--- src/rtl/btn_event_ctrl.sv ---
// Click classifier for debounced push-button pulses: SINGLE/DOUBLE events queued in a FIFO.
// Optional EV_TIMESTAMP_EN adds a 16-bit tick stamp per event on ev_ts.
module btn_event_ctrl #(
   parameter int TICK_DIV     = 100000,
   parameter int DCLICK_TICKS = 300,
   parameter int FIFO_AW      = 2,
   parameter int CNT_W        = 16
) (
   input  logic             clk,
   input  logic             rst_n,
   input  logic             pb_in,
   output logic             ev_valid,
   input  logic             ev_ready,
   output logic [1:0]       ev_code,
   output logic [CNT_W-1:0] press_cnt,
   output logic             ovf,
   input  logic             clr_ovf
`ifdef EV_TIMESTAMP_EN
   ,
   output logic [15:0]      ev_ts
`endif
);

   localparam int PW    = (TICK_DIV > 2) ? $clog2(TICK_DIV) : 1;
   localparam int TW    = $clog2(DCLICK_TICKS + 1);
   localparam int DEPTH = 1 << FIFO_AW;
`ifdef EV_TIMESTAMP_EN
   localparam int EW    = 18;
`else
   localparam int EW    = 2;
`endif

   localparam logic [PW-1:0] PRESC_MAX  = PW'(TICK_DIV - 1);
   localparam logic [TW-1:0] TIMER_LOAD = TW'(DCLICK_TICKS);
   localparam logic [TW-1:0] TIMER_ONE  = TW'(1);
   localparam logic [1:0]    EV_NONE    = 2'b00;
   localparam logic [1:0]    EV_SINGLE  = 2'b01;
   localparam logic [1:0]    EV_DOUBLE  = 2'b10;

   typedef enum logic [0:0] {
      ST_IDLE   = 1'b0,
      ST_WINDOW = 1'b1
   } state_t;

   logic               pb_q_r;
   logic               rise_s;
   logic [PW-1:0]      presc_r;
   logic               tick_s;
   state_t             state_r;
   state_t             state_nxt_s;
   logic [TW-1:0]      timer_r;
   logic [TW-1:0]      timer_nxt_s;
   logic               push_s;
   logic [1:0]         push_code_s;
   logic [FIFO_AW:0]   wr_ptr_r;
   logic [FIFO_AW:0]   rd_ptr_r;
   logic [FIFO_AW:0]   wr_ptr_nxt_s;
   logic [FIFO_AW:0]   rd_ptr_nxt_s;
   logic               empty_s;
   logic               full_s;
   logic               empty_nxt_s;
   logic               pop_s;
   logic               push_ok_s;
   logic               drop_s;
   logic [EW-1:0]      mem_r [DEPTH];
   logic [EW-1:0]      push_entry_s;
   logic [EW-1:0]      head_nxt_s;
   logic               ev_valid_r;
   logic [1:0]         ev_code_r;
   logic [CNT_W-1:0]   press_cnt_r;
   logic               ovf_r;
`ifdef EV_TIMESTAMP_EN
   logic [15:0]        ts_r;
   logic [15:0]        ts_nxt_s;
   logic [15:0]        ev_ts_r;
`endif

   assign rise_s    = pb_in & ~pb_q_r;
   assign tick_s    = (presc_r == PRESC_MAX);
   assign ev_valid  = ev_valid_r;
   assign ev_code   = ev_code_r;
   assign press_cnt = press_cnt_r;
   assign ovf       = ovf_r;
`ifdef EV_TIMESTAMP_EN
   assign ev_ts     = ev_ts_r;
`endif

   // Edge detector and wrapping press counter
   always_ff @(posedge clk) begin
      if (!rst_n) begin
         pb_q_r      <= 1'b0;
         press_cnt_r <= CNT_W'(0);
      end else begin
         pb_q_r <= pb_in;
         if (rise_s) begin
            press_cnt_r <= press_cnt_r + CNT_W'(1);
         end
      end
   end

   // Free-running window prescaler; never restarted by a press
   always_ff @(posedge clk) begin
      if (!rst_n) begin
         presc_r <= PW'(0);
      end else if (tick_s) begin
         presc_r <= PW'(0);
      end else begin
         presc_r <= presc_r + PW'(1);
      end
   end

`ifdef EV_TIMESTAMP_EN
   // Stamp includes the tick of the push cycle so an expiry on tick N reads N
   always_comb begin
      ts_nxt_s = ts_r;
      if (tick_s) begin
         ts_nxt_s = ts_r + 16'd1;
      end else begin
         ts_nxt_s = ts_r;
      end
   end

   // Free-running tick counter
   always_ff @(posedge clk) begin
      if (!rst_n) begin
         ts_r <= 16'd0;
      end else begin
         ts_r <= ts_nxt_s;
      end
   end

   assign push_entry_s = {ts_nxt_s, push_code_s};
`else
   assign push_entry_s = push_code_s;
`endif

   // Click-window FSM state register
   always_ff @(posedge clk) begin
      if (!rst_n) begin
         state_r <= ST_IDLE;
         timer_r <= TW'(0);
      end else begin
         state_r <= state_nxt_s;
         timer_r <= timer_nxt_s;
      end
   end

   // Click-window next state; a second press beats a same-cycle expiry
   always_comb begin
      state_nxt_s = state_r;
      timer_nxt_s = timer_r;
      push_s      = 1'b0;
      push_code_s = EV_NONE;
      case (state_r)
         ST_IDLE: begin
            if (rise_s) begin
               state_nxt_s = ST_WINDOW;
               timer_nxt_s = TIMER_LOAD;
            end else begin
               state_nxt_s = ST_IDLE;
            end
         end
         ST_WINDOW: begin
            if (rise_s) begin
               push_s      = 1'b1;
               push_code_s = EV_DOUBLE;
               state_nxt_s = ST_IDLE;
            end else if (tick_s) begin
               if (timer_r == TIMER_ONE) begin
                  push_s      = 1'b1;
                  push_code_s = EV_SINGLE;
                  state_nxt_s = ST_IDLE;
               end else begin
                  timer_nxt_s = timer_r - TW'(1);
               end
            end else begin
               state_nxt_s = ST_WINDOW;
            end
         end
         default: begin
            state_nxt_s = ST_IDLE;
            timer_nxt_s = TW'(0);
         end
      endcase
   end

   // FIFO control and the head entry as it will look after this edge
   always_comb begin
      empty_s      = (wr_ptr_r == rd_ptr_r);
      full_s       = (wr_ptr_r[FIFO_AW] != rd_ptr_r[FIFO_AW]) &&
                     (wr_ptr_r[FIFO_AW-1:0] == rd_ptr_r[FIFO_AW-1:0]);
      pop_s        = ~empty_s & ev_ready;
      push_ok_s    = push_s & (~full_s | pop_s);
      drop_s       = push_s & full_s & ~pop_s;
      wr_ptr_nxt_s = wr_ptr_r;
      rd_ptr_nxt_s = rd_ptr_r;
      if (push_ok_s) begin
         wr_ptr_nxt_s = wr_ptr_r + {{FIFO_AW{1'b0}}, 1'b1};
      end else begin
         wr_ptr_nxt_s = wr_ptr_r;
      end
      if (pop_s) begin
         rd_ptr_nxt_s = rd_ptr_r + {{FIFO_AW{1'b0}}, 1'b1};
      end else begin
         rd_ptr_nxt_s = rd_ptr_r;
      end
      empty_nxt_s = (wr_ptr_nxt_s == rd_ptr_nxt_s);
      // Write slot equals the next head slot only when the FIFO was empty after the pop
      if (push_ok_s && (wr_ptr_r[FIFO_AW-1:0] == rd_ptr_nxt_s[FIFO_AW-1:0])) begin
         head_nxt_s = push_entry_s;
      end else begin
         head_nxt_s = mem_r[rd_ptr_nxt_s[FIFO_AW-1:0]];
      end
   end

   // FIFO storage and pointers
   always_ff @(posedge clk) begin
      if (!rst_n) begin
         wr_ptr_r <= {(FIFO_AW+1){1'b0}};
         rd_ptr_r <= {(FIFO_AW+1){1'b0}};
         for (int i = 0; i < DEPTH; i++) begin
            mem_r[i] <= {EW{1'b0}};
         end
      end else begin
         wr_ptr_r <= wr_ptr_nxt_s;
         rd_ptr_r <= rd_ptr_nxt_s;
         if (push_ok_s) begin
            mem_r[wr_ptr_r[FIFO_AW-1:0]] <= push_entry_s;
         end
      end
   end

   // Registered consumer-side outputs and sticky overflow
   always_ff @(posedge clk) begin
      if (!rst_n) begin
         ev_valid_r <= 1'b0;
         ev_code_r  <= EV_NONE;
         ovf_r      <= 1'b0;
`ifdef EV_TIMESTAMP_EN
         ev_ts_r    <= 16'd0;
`endif
      end else begin
         ev_valid_r <= ~empty_nxt_s;
         ev_code_r  <= empty_nxt_s ? EV_NONE : head_nxt_s[1:0];
`ifdef EV_TIMESTAMP_EN
         ev_ts_r    <= empty_nxt_s ? 16'd0 : head_nxt_s[17:2];
`endif
         if (drop_s) begin
            ovf_r <= 1'b1;
         end else if (clr_ovf) begin
            ovf_r <= 1'b0;
         end
      end
   end

endmodule

--- config.mk ---
export PLATFORM = ihp-sg13g2
export DESIGN_NAME = btn_event_ctrl
export DESIGN_NICKNAME = d
export VERILOG_FILES = /design/src/rtl/btn_event_ctrl.sv
export SDC_FILE = /design/constraint.sdc
export NUM_CORES = 1
export LEC_CHECK = 0
export ABC_AREA = 1
export ABC_CLOCK_PERIOD_IN_PS = 4300
export BUFFER_PORTS_ARGS = -buffer_cell sg13g2_buf_4
export CAP_MARGIN = 20
export CORE_MARGIN = 17
export CORE_UTILIZATION = 30
export CTS_CLUSTER_DIAMETER = 100
export DETAILED_ROUTE_END_ITERATION = 10
export PLACE_DENSITY = 0.51
export SKIP_CTS_REPAIR_TIMING = 1
export SLEW_MARGIN = 20
export SYNTH_ARGS = -nofsm -noshare
export SYNTH_HDL_FRONTEND = slang
export SYNTH_SLANG_ARGS = --single-unit
--- constraint.sdc ---
create_clock -name clk -period 4.3 [get_ports clk]
set_input_delay 0.43 -clock clk [delete_from_list [all_inputs] [get_ports clk]]
set_output_delay 0.43 -clock clk [all_outputs]
set_load 0.01 [all_outputs]
==> results.md, run 1 <==
Timing:
- The setup TNS is 0 ns.
- For the pin with the worst max-slew slack, the measured transition is 0.2557 ns.
- The clock skew after layout is 0.008011 ns.
- Setup violations remaining at the end of the flow were counted as 0.
- The clock period minus worst slack is 1.753 ns.
- The number of max-slew violations in the final report came to 0.
- Headroom to the max-slew limit came out at 89.80%.
- The ratio of final minimum period to clock period is 40.76%.
- The slack of the critical path is 2.547 ns.
- The hold violation count in the final report is 0.
- The number of max-fanout violations in the final report is 1.
- Derived from the worst setup path, the maximum achievable clock frequency is 570.5 MHz.
- Setup repair after global routing left no endpoint under its margin.

Cells and area:
- The number of antenna repair diodes is 0.
- The share of post-route cells with drive strength above 1 is 14.35%.
- The final net count is 486.
- Relative to the synthesized area, the layout overhead comes to 21.35%.
- At the end of the flow the core is filled with cells to 37.95%.

Placement:
- The weighted congestion reported at the end of routability-driven placement is 0.4663.
- The count of buffers added on input and output ports is 24.
- The HPWL after detailed placement is 6.840 mm.
- The worst slack at placement is 2.345 ns.

Floorplan:
- The die covers 0.02937 sq mm.
- The floorplan step defined a core boundary enclosing 0.01810 sq mm.
- For this configuration, the core starts out at a cell density of 31.28%.
- The I/O pin total is 25.
- In this run the vertical extent of the chip is 171.4 um.
- The number of well-tap cells placed is 0.
- The horizontal die dimension is 171.4 um.
- The floorplan row count is 35.

Global route:
- The wire length of the first global-routing pass is 14.70 mm.
- Global routing used 4.417% of the available tracks across all layers.
- The initial antenna violation count came to 0.
- The overall overflow remaining after global route is 0.
- Entering global routing, the biggest net connects 17 pins.
- The via count of the first global-routing pass is 2586.

CTS:
- Clock-pin slew was measured on the worst setup and hold paths at 0.03 ns.
- The later pin in the worst-skew pair is clocked with a latency of 0.33 ns.
- The clock tree synthesis step divided the H-tree into 4 levels.
- The cell sitting at the root of the clock tree is a buf_4.
- The number of buffers added by the clock tree synthesis step is 17.
- The clock net in this run drives a total of 62 sinks.
- The TritonCTS clock tree is built.
- The maximum root-to-sink buffer count is 2.

Detailed routing:
- The wire length on Metal3 is 4.030 mm.
- Summed over all layers, the routed wires come to 8.807 mm.
- The total Metal4 wirelength after detailed routing is 133 um.
- The detailed router placed 2455 vias in this run.
- After the first detailed-routing iteration, the DRC count stood at 79.
- The detailed-router iteration count before antenna repair is 4.
- The remaining design rule violation count is 0.
- The number of nets with antenna violations after detailed routing is 0.
- The vias per cell is 5.104.
- Dividing the detail-routed wire length by the instance count gives 18.31 um.
- In the final routing, the length of wire on Metal2 measures 4.642 mm.

Worst hold path:
- The hold path startpoint is pb_in.
- The worst min-delay path category is input pin to register.

Logic synthesis:
- Synthesis inferred 62 register bits.
- The proportion of synthesized chip area in sequential cells is 53.65%.
- The mapped netlist covers 0.005661 sq mm.
- After synthesis, the mean cell area works out to 15.10 sq um.
- For this run, the number of Yosys warnings is 1.
- After synthesis, the netlist uses 26 different library cells.
- The synthesized instance count is 375.

Power and ir drop:
- The cell leakage power is 0.7223 uW.
- VDD sags by at most 2112 uV.
- The ratio of total power to cell area is 190.6 mW/mm^2.
- The completed layout was analyzed and its total power is 1310 uW.

Setup path:
- At the worst endpoint, the required time is 4.51 ns.
- The arrival time reported for the critical path endpoint is 1.96 ns.
- The category of the worst setup path launch point is a register.
- The launching point of the worst reg2reg path is presc_r[0].
- The launch point of the worst path is presc_r[0].
- The critical path class is register to register.
- STA classifies the critical path endpoint as a register.
- In this run the worst path has a maximum fanout of 4.

Job:
- The max-cap check violation count is 0.

Outcome:
- The checks that failed: max-fanout violations.
- The flow ran to the end, but the final reports show violations.
Yosys cell counts:
library cell	count	area [sq um]
nor2b_2	7	88.91
nor3_2	3	48.99
nand2b_1	7	63.50
nor4_1	1	10.89
xor2_1	4	58.06
nand3b_1	5	63.50
tiehi	1	7.258
inv_4	1	10.89
nor2_1	65	471.7
nor3_1	31	281.2
nor2_2	6	65.32
buf_1	6	43.55
inv_1	51	277.6
nor2b_1	5	45.36
nand2_2	11	119.8
nand4_1	5	54.43
xnor2_1	4	58.06
and3_1	2	25.40
a21oi_1	17	154.2
dfrbpq_1	62	3037
o21ai_1	15	136.1
a21o_1	3	38.10
a221oi_1	1	14.52
or2_1	1	9.072
nand2_1	42	304.8
nand3_1	19	172.4
registers in the layout, indices dropped and copies added, names as in the netlist:
signal,count
ev_valid,1
pb_q_r,1
ev_code,2
wr_ptr_r,3
ovf,1
rd_ptr_r,3
press_cnt,16
timer_r,9
presc_r,17
state_r,1
mem_r,8
report_power, final:
group / switching (uW) / internal, uW / total [uW]
Clock: 162 / 281 / 444
Sequential: 5.18 / 796 / 802
Combinational: 40.0 / 24.2 / 64.2
Total: 207 / 1100 / 1310
cell usage in the layout, fill, tap and decap left out, types with 8 or more instances in the layout:
master    netlist  final
o21ai_1        15     15
tiehi           1     62
a21oi_1        17     17
nor3_1         31     31
nand2_1        42     42
nand2_2        11     11
nor2_1         65     65
dfrbpq_1       62     62
buf_8           0     16
buf_1           6      8
inv_1          51     53
nand3_1        19     19
buf_4           0     25
metal layers:
layer / vias up / share of wire, % / global-route usage [%]
Metal5: - / 0 / 0
Metal4: 0 / 1.5 / 0
Metal3: 19 / 46 / 7.649
Metal2: 1041 / 53 / 10.28
Metal1: 1395 / - / -
cell type report:
cell class / count / area (sq um)
clock inverter: 2 / 10.89
fill: 1189 / 11230
sequential: 62 / 3037
inverter: 52 / 288.5
clock buffer: 17 / 391.9
tie: 62 / 450.0
timing repair buffer: 32 / 406.4
multi-input combinational: 254 / 2284
worst paths after layout:
kind | end | slack, ns | cells after the start
worst max-delay path | ev_code[0] | 2.55 | 16
worst min-delay path | pb_q_r | 0.25 | 3
worst max register to register | ev_code[0] | 2.55 | 16
worst min register to register | presc_r[0] | 0.28 | 1
worst max-delay path, cell delays in order (launching register included):
cell and delay [ns]:
dfrbpq_1 0.20, nand2_2 0.06, nor2b_2 0.08, nand2_2 0.09, nor2_1 0.12, nand3_1 0.14
nand2_1 0.11, nand3_1 0.16, nor2_2 0.14, nand2_1 0.09, nand2_1 0.06, nand2_1 0.07
nand2_1 0.04, nand2_1 0.06, nand2_1 0.05, nand2_1 0.09, nor2b_1 0.06
logic make-up after synthesis:
logic type / after synthesis / synth area share [%]
simple gates: 210 / 32.24
other cells: 1 / 0.1282
flops: 62 / 53.65
compound gates: 36 / 6.058
xor+xnor: 8 / 2.051
buf+inv: 58 / 5.865
through the flow:
stage	std cells	instance area, sq um	hold WS (ns)
4_1_cts	481	6869	0.2384
2_1_floorplan	436	6104	0.2579
3_3_place_gp	462	6467	0.2746
5_1_grt	481	6869	0.2088
6_report	481	6869	0.2529
3_5_place_dp	462	6467	0.2795
Note: power is estimated with default switching activity, not from simulation.
==> run 2, diff against run 1 <==
- ABC_CLOCK_PERIOD_IN_PS: 4300 -> 1800
- clock period: 4.3 -> 1.8 ns (I/O delays scaled with it)
==> run 2 against run 1 <==
Against the previous run:
- the run still ends with max-fanout violations unresolved
- clock-buffer cell count unchanged
- critical path depth did not move
- total power increased by 140%
- cell count is 3.7% higher
- utilization grew 0.92 points
==> results.md, run 2 (synthesis results as in run 1) <==
Outcome:
- The run finished, with violations left.
- The final reports fail on max-fanout violations.

Floorplan:
- The die outline height came to 171.4 um (unchanged).
- The I/O pin total is 25 (unchanged).
- The floorplan row count is 35 (unchanged).
- The number of well-tap cells placed is 0 (unchanged).
- The die outline area was 0.02937 sq mm (unchanged).
- The horizontal die dimension is 171.4 um (unchanged).
- The effective utilization at floorplan was 31.28% (unchanged).
- The core region area is 0.01810 sq mm (unchanged).

Global route:
- The total global-route track usage is 4.512% (+0.095 points).
- The overall overflow remaining after global route is 0 (unchanged).
- The initial antenna violation count is 0 (unchanged).
- The maximum number of pins on one net before global-route repair is 17 (unchanged).
- The wire length of the first global-routing pass came to 15.13 mm (+2.9%).
- The via count of the first global-routing pass is 2709 (+4.8%).

CTS:
- The clock sink count is 62 (unchanged).
- The number of buffers added by the clock tree synthesis step is 17 (unchanged).
- The TritonCTS clock tree is built.
- The clock latency on the worst-skew pair is 0.33 ns (about the same).
- The maximum root-to-sink buffer count is 2 (unchanged).
- The number of H-tree levels was 4 (unchanged).
- The clock slew at the register clock pins of the worst setup and hold paths is 0.03 ns (about the same).
- The tree is rooted in a buf_4.

Placement:
- The placed instance count was 466 (+0.87%).
- The half-perimeter wire length after detailed placement came to 6.955 mm (+1.7%).
- The count of buffers from port buffering is 24 (unchanged).
- The weighted congestion reported at the end of routability-driven placement came to 0.4704 (+0.88%).

Cells and area:
- The most frequent standard cell in the layout excluding fill and tap cells is nor2_1.
- The final design utilization is 38.88% (+0.92 points).
- The post-layout instance count excluding filler cells was 499 (+3.7%).
- The number of flip-flops in the largest register is 17 (unchanged).
- The share of post-route cells with drive strength above 1 is 15.23% (+0.89 points).
- More flip-flops sit in one register than any other, and that register is presc_r.
- The layout overhead on the synthesized area is 24.29%.
- Leaving out fill and tap cells, the most frequent cells in the layout are nor2_1, tiehi, dfrbpq_1.
- The final net count is 504 (+3.7%).
- The number of antenna repair diodes is 0 (unchanged).

Detailed routing:
- The remaining design rule violation count is 0 (unchanged).
- The total routed wirelength is 9.130 mm (+3.7%).
- The per-cell routed wire length is 18.30 um (about the same).
- The wire length on Metal2 is 4.844 mm (+4.4%).
- The initial detailed-routing violation count is 96 (+22%).
- The number of nets with antenna violations after detailed routing came to 0 (unchanged).
- The total via count in the routed design is 2565 (+4.5%).
- The detailed-router iteration count before antenna repair is 4 (unchanged).
- The vias per cell is 5.140 (+0.71%).
- The wire length on Metal3 is 4.256 mm (+5.6%).
- The total Metal4 wirelength after detailed routing is 30 um (-77%).
- The detailed router used layers up to and including Metal4.

Setup path:
- The launch point of the worst path is press_cnt[1].
- The reg-to-reg critical path endpoint is press_cnt[14].
- The critical path ends at press_cnt[14].
- The kind of end point of the critical path is a register.
- The maximum net fanout on the critical path came to 4 (unchanged).
- The setup slack of the most critical reg-to-reg path was 0.16 ns (-2.38 ns).
- The launching point of the worst reg2reg path is press_cnt[1].
- The worst reg-to-reg path cell count came to 16 (unchanged).
- The required arrival time at the worst endpoint is 2.00 ns (-2.51 ns).
- The category of the worst setup path launch point is a register.
- The critical path class is register to register.
- The arrival time reported for the critical path endpoint is 1.84 ns (-0.12 ns).

Timing:
- The hold violation count in the final report is 0 (unchanged).
- The transition time of the tightest slew-check pin is 0.2207 ns (-0.03496 ns).
- The count of final setup violators was 0 (unchanged).
- The headroom to the max-slew limit is 91.20% (+1.4 points).
- The clock period minus worst slack is 1.637 ns (-0.1161 ns).
- The number of max-fanout violations in the final report is 1 (unchanged).
- The ratio of final minimum period to clock period is 90.92% (+50 points).
- The clock skew after layout came to 0.004468 ns (-0.003542 ns).
- The highest achievable clock rate is 611.0 MHz (+7.1%).
- The number of max-slew violations in the final report was 0 (unchanged).
- The smallest hold slack was 0.03591 ns (-0.2170 ns).

Job:
- The max-cap check violation count came to 0 (unchanged).

Power and ir drop:
- The largest voltage drop on the vdd net is 6901 uV (+230%).
- The sum of internal, switching and leakage power was 3142 uW (+140%).
- The ratio of total power to cell area is 446.5 mW/mm^2 (+130%).
- The cell leakage power is 0.7181 uW (-0.58%).

Worst hold path:
- In this run the worst hold path is classified as input pin to register.
run 2: cell types whose count changed in the layout (fill, tap and decap cells not counted), sizes merged:
cell         delta
buf            +17
dlygate4sd3     +1
run 2: worst min path at each step:
stage,startpoint,end,cells after the start
after detailed placement,presc_r[0],presc_r[0],1
final,rst_n,timer_r[0],3
after CTS,pb_in,pb_q_r,3
after floorplan,presc_r[0],presc_r[0],1
after global routing,rst_n,timer_r[0],3
after global placement,presc_r[0],presc_r[0],1
run 2: per-layer routing:
metal / vias up / GRT usage (%)
Metal5: - / 0
Metal4: 0 / 0
Metal3: 7 / 7.913
Metal2: 1120 / 10.38
Metal1: 1438 / -
run 2: cell type report:
class | instances | area, sq um
fillers | 1168 | 11060
flip-flops and latches | 62 | 3041
clock buffers | 17 | 391.9
inverters | 52 | 288.5
multi-input cells | 254 | 2308
tie cells | 62 | 450.0
repair buffers | 50 | 546.1
clock inverters | 2 | 10.89
run 2: worst max-delay path: stages, from the launching register on:
cell and delay [ns]:
dfrbpq_1 0.21, nand2_1 0.07, inv_1 0.05, nand2_2 0.06
nor2b_2 0.09, nand2_2 0.07, nor2b_2 0.08, nand2_2 0.07
nor2b_2 0.09, nand2_2 0.07, nor2b_2 0.07, nand3_1 0.16
nor3_2 0.18, nand2_2 0.09, inv_1 0.06, nor2_1 0.05
nor3_2 0.06
run 2: stage by stage:
| step | setup TNS [ns] | setup WS (ns) | area (sq um) |
|---|---|---|---|
| after floorplan | 0 | 0.3686 | 6104 |
| after global placement | 0 | 0.09948 | 6496 |
| after detailed placement | 0 | 0.07877 | 6496 |
| after CTS | 0 | 0.05951 | 6898 |
| after global routing | -0.03170 | -0.02081 | 7036 |
| final | 0 | 0.1634 | 7036 |
run 2: where the power goes:
group          total (uW)  internal (uW)  switching, uW
clock                1070            671            394
sequential           1920           1900           12.2
combinational         160           61.1           99.2
total                3140           2640            506
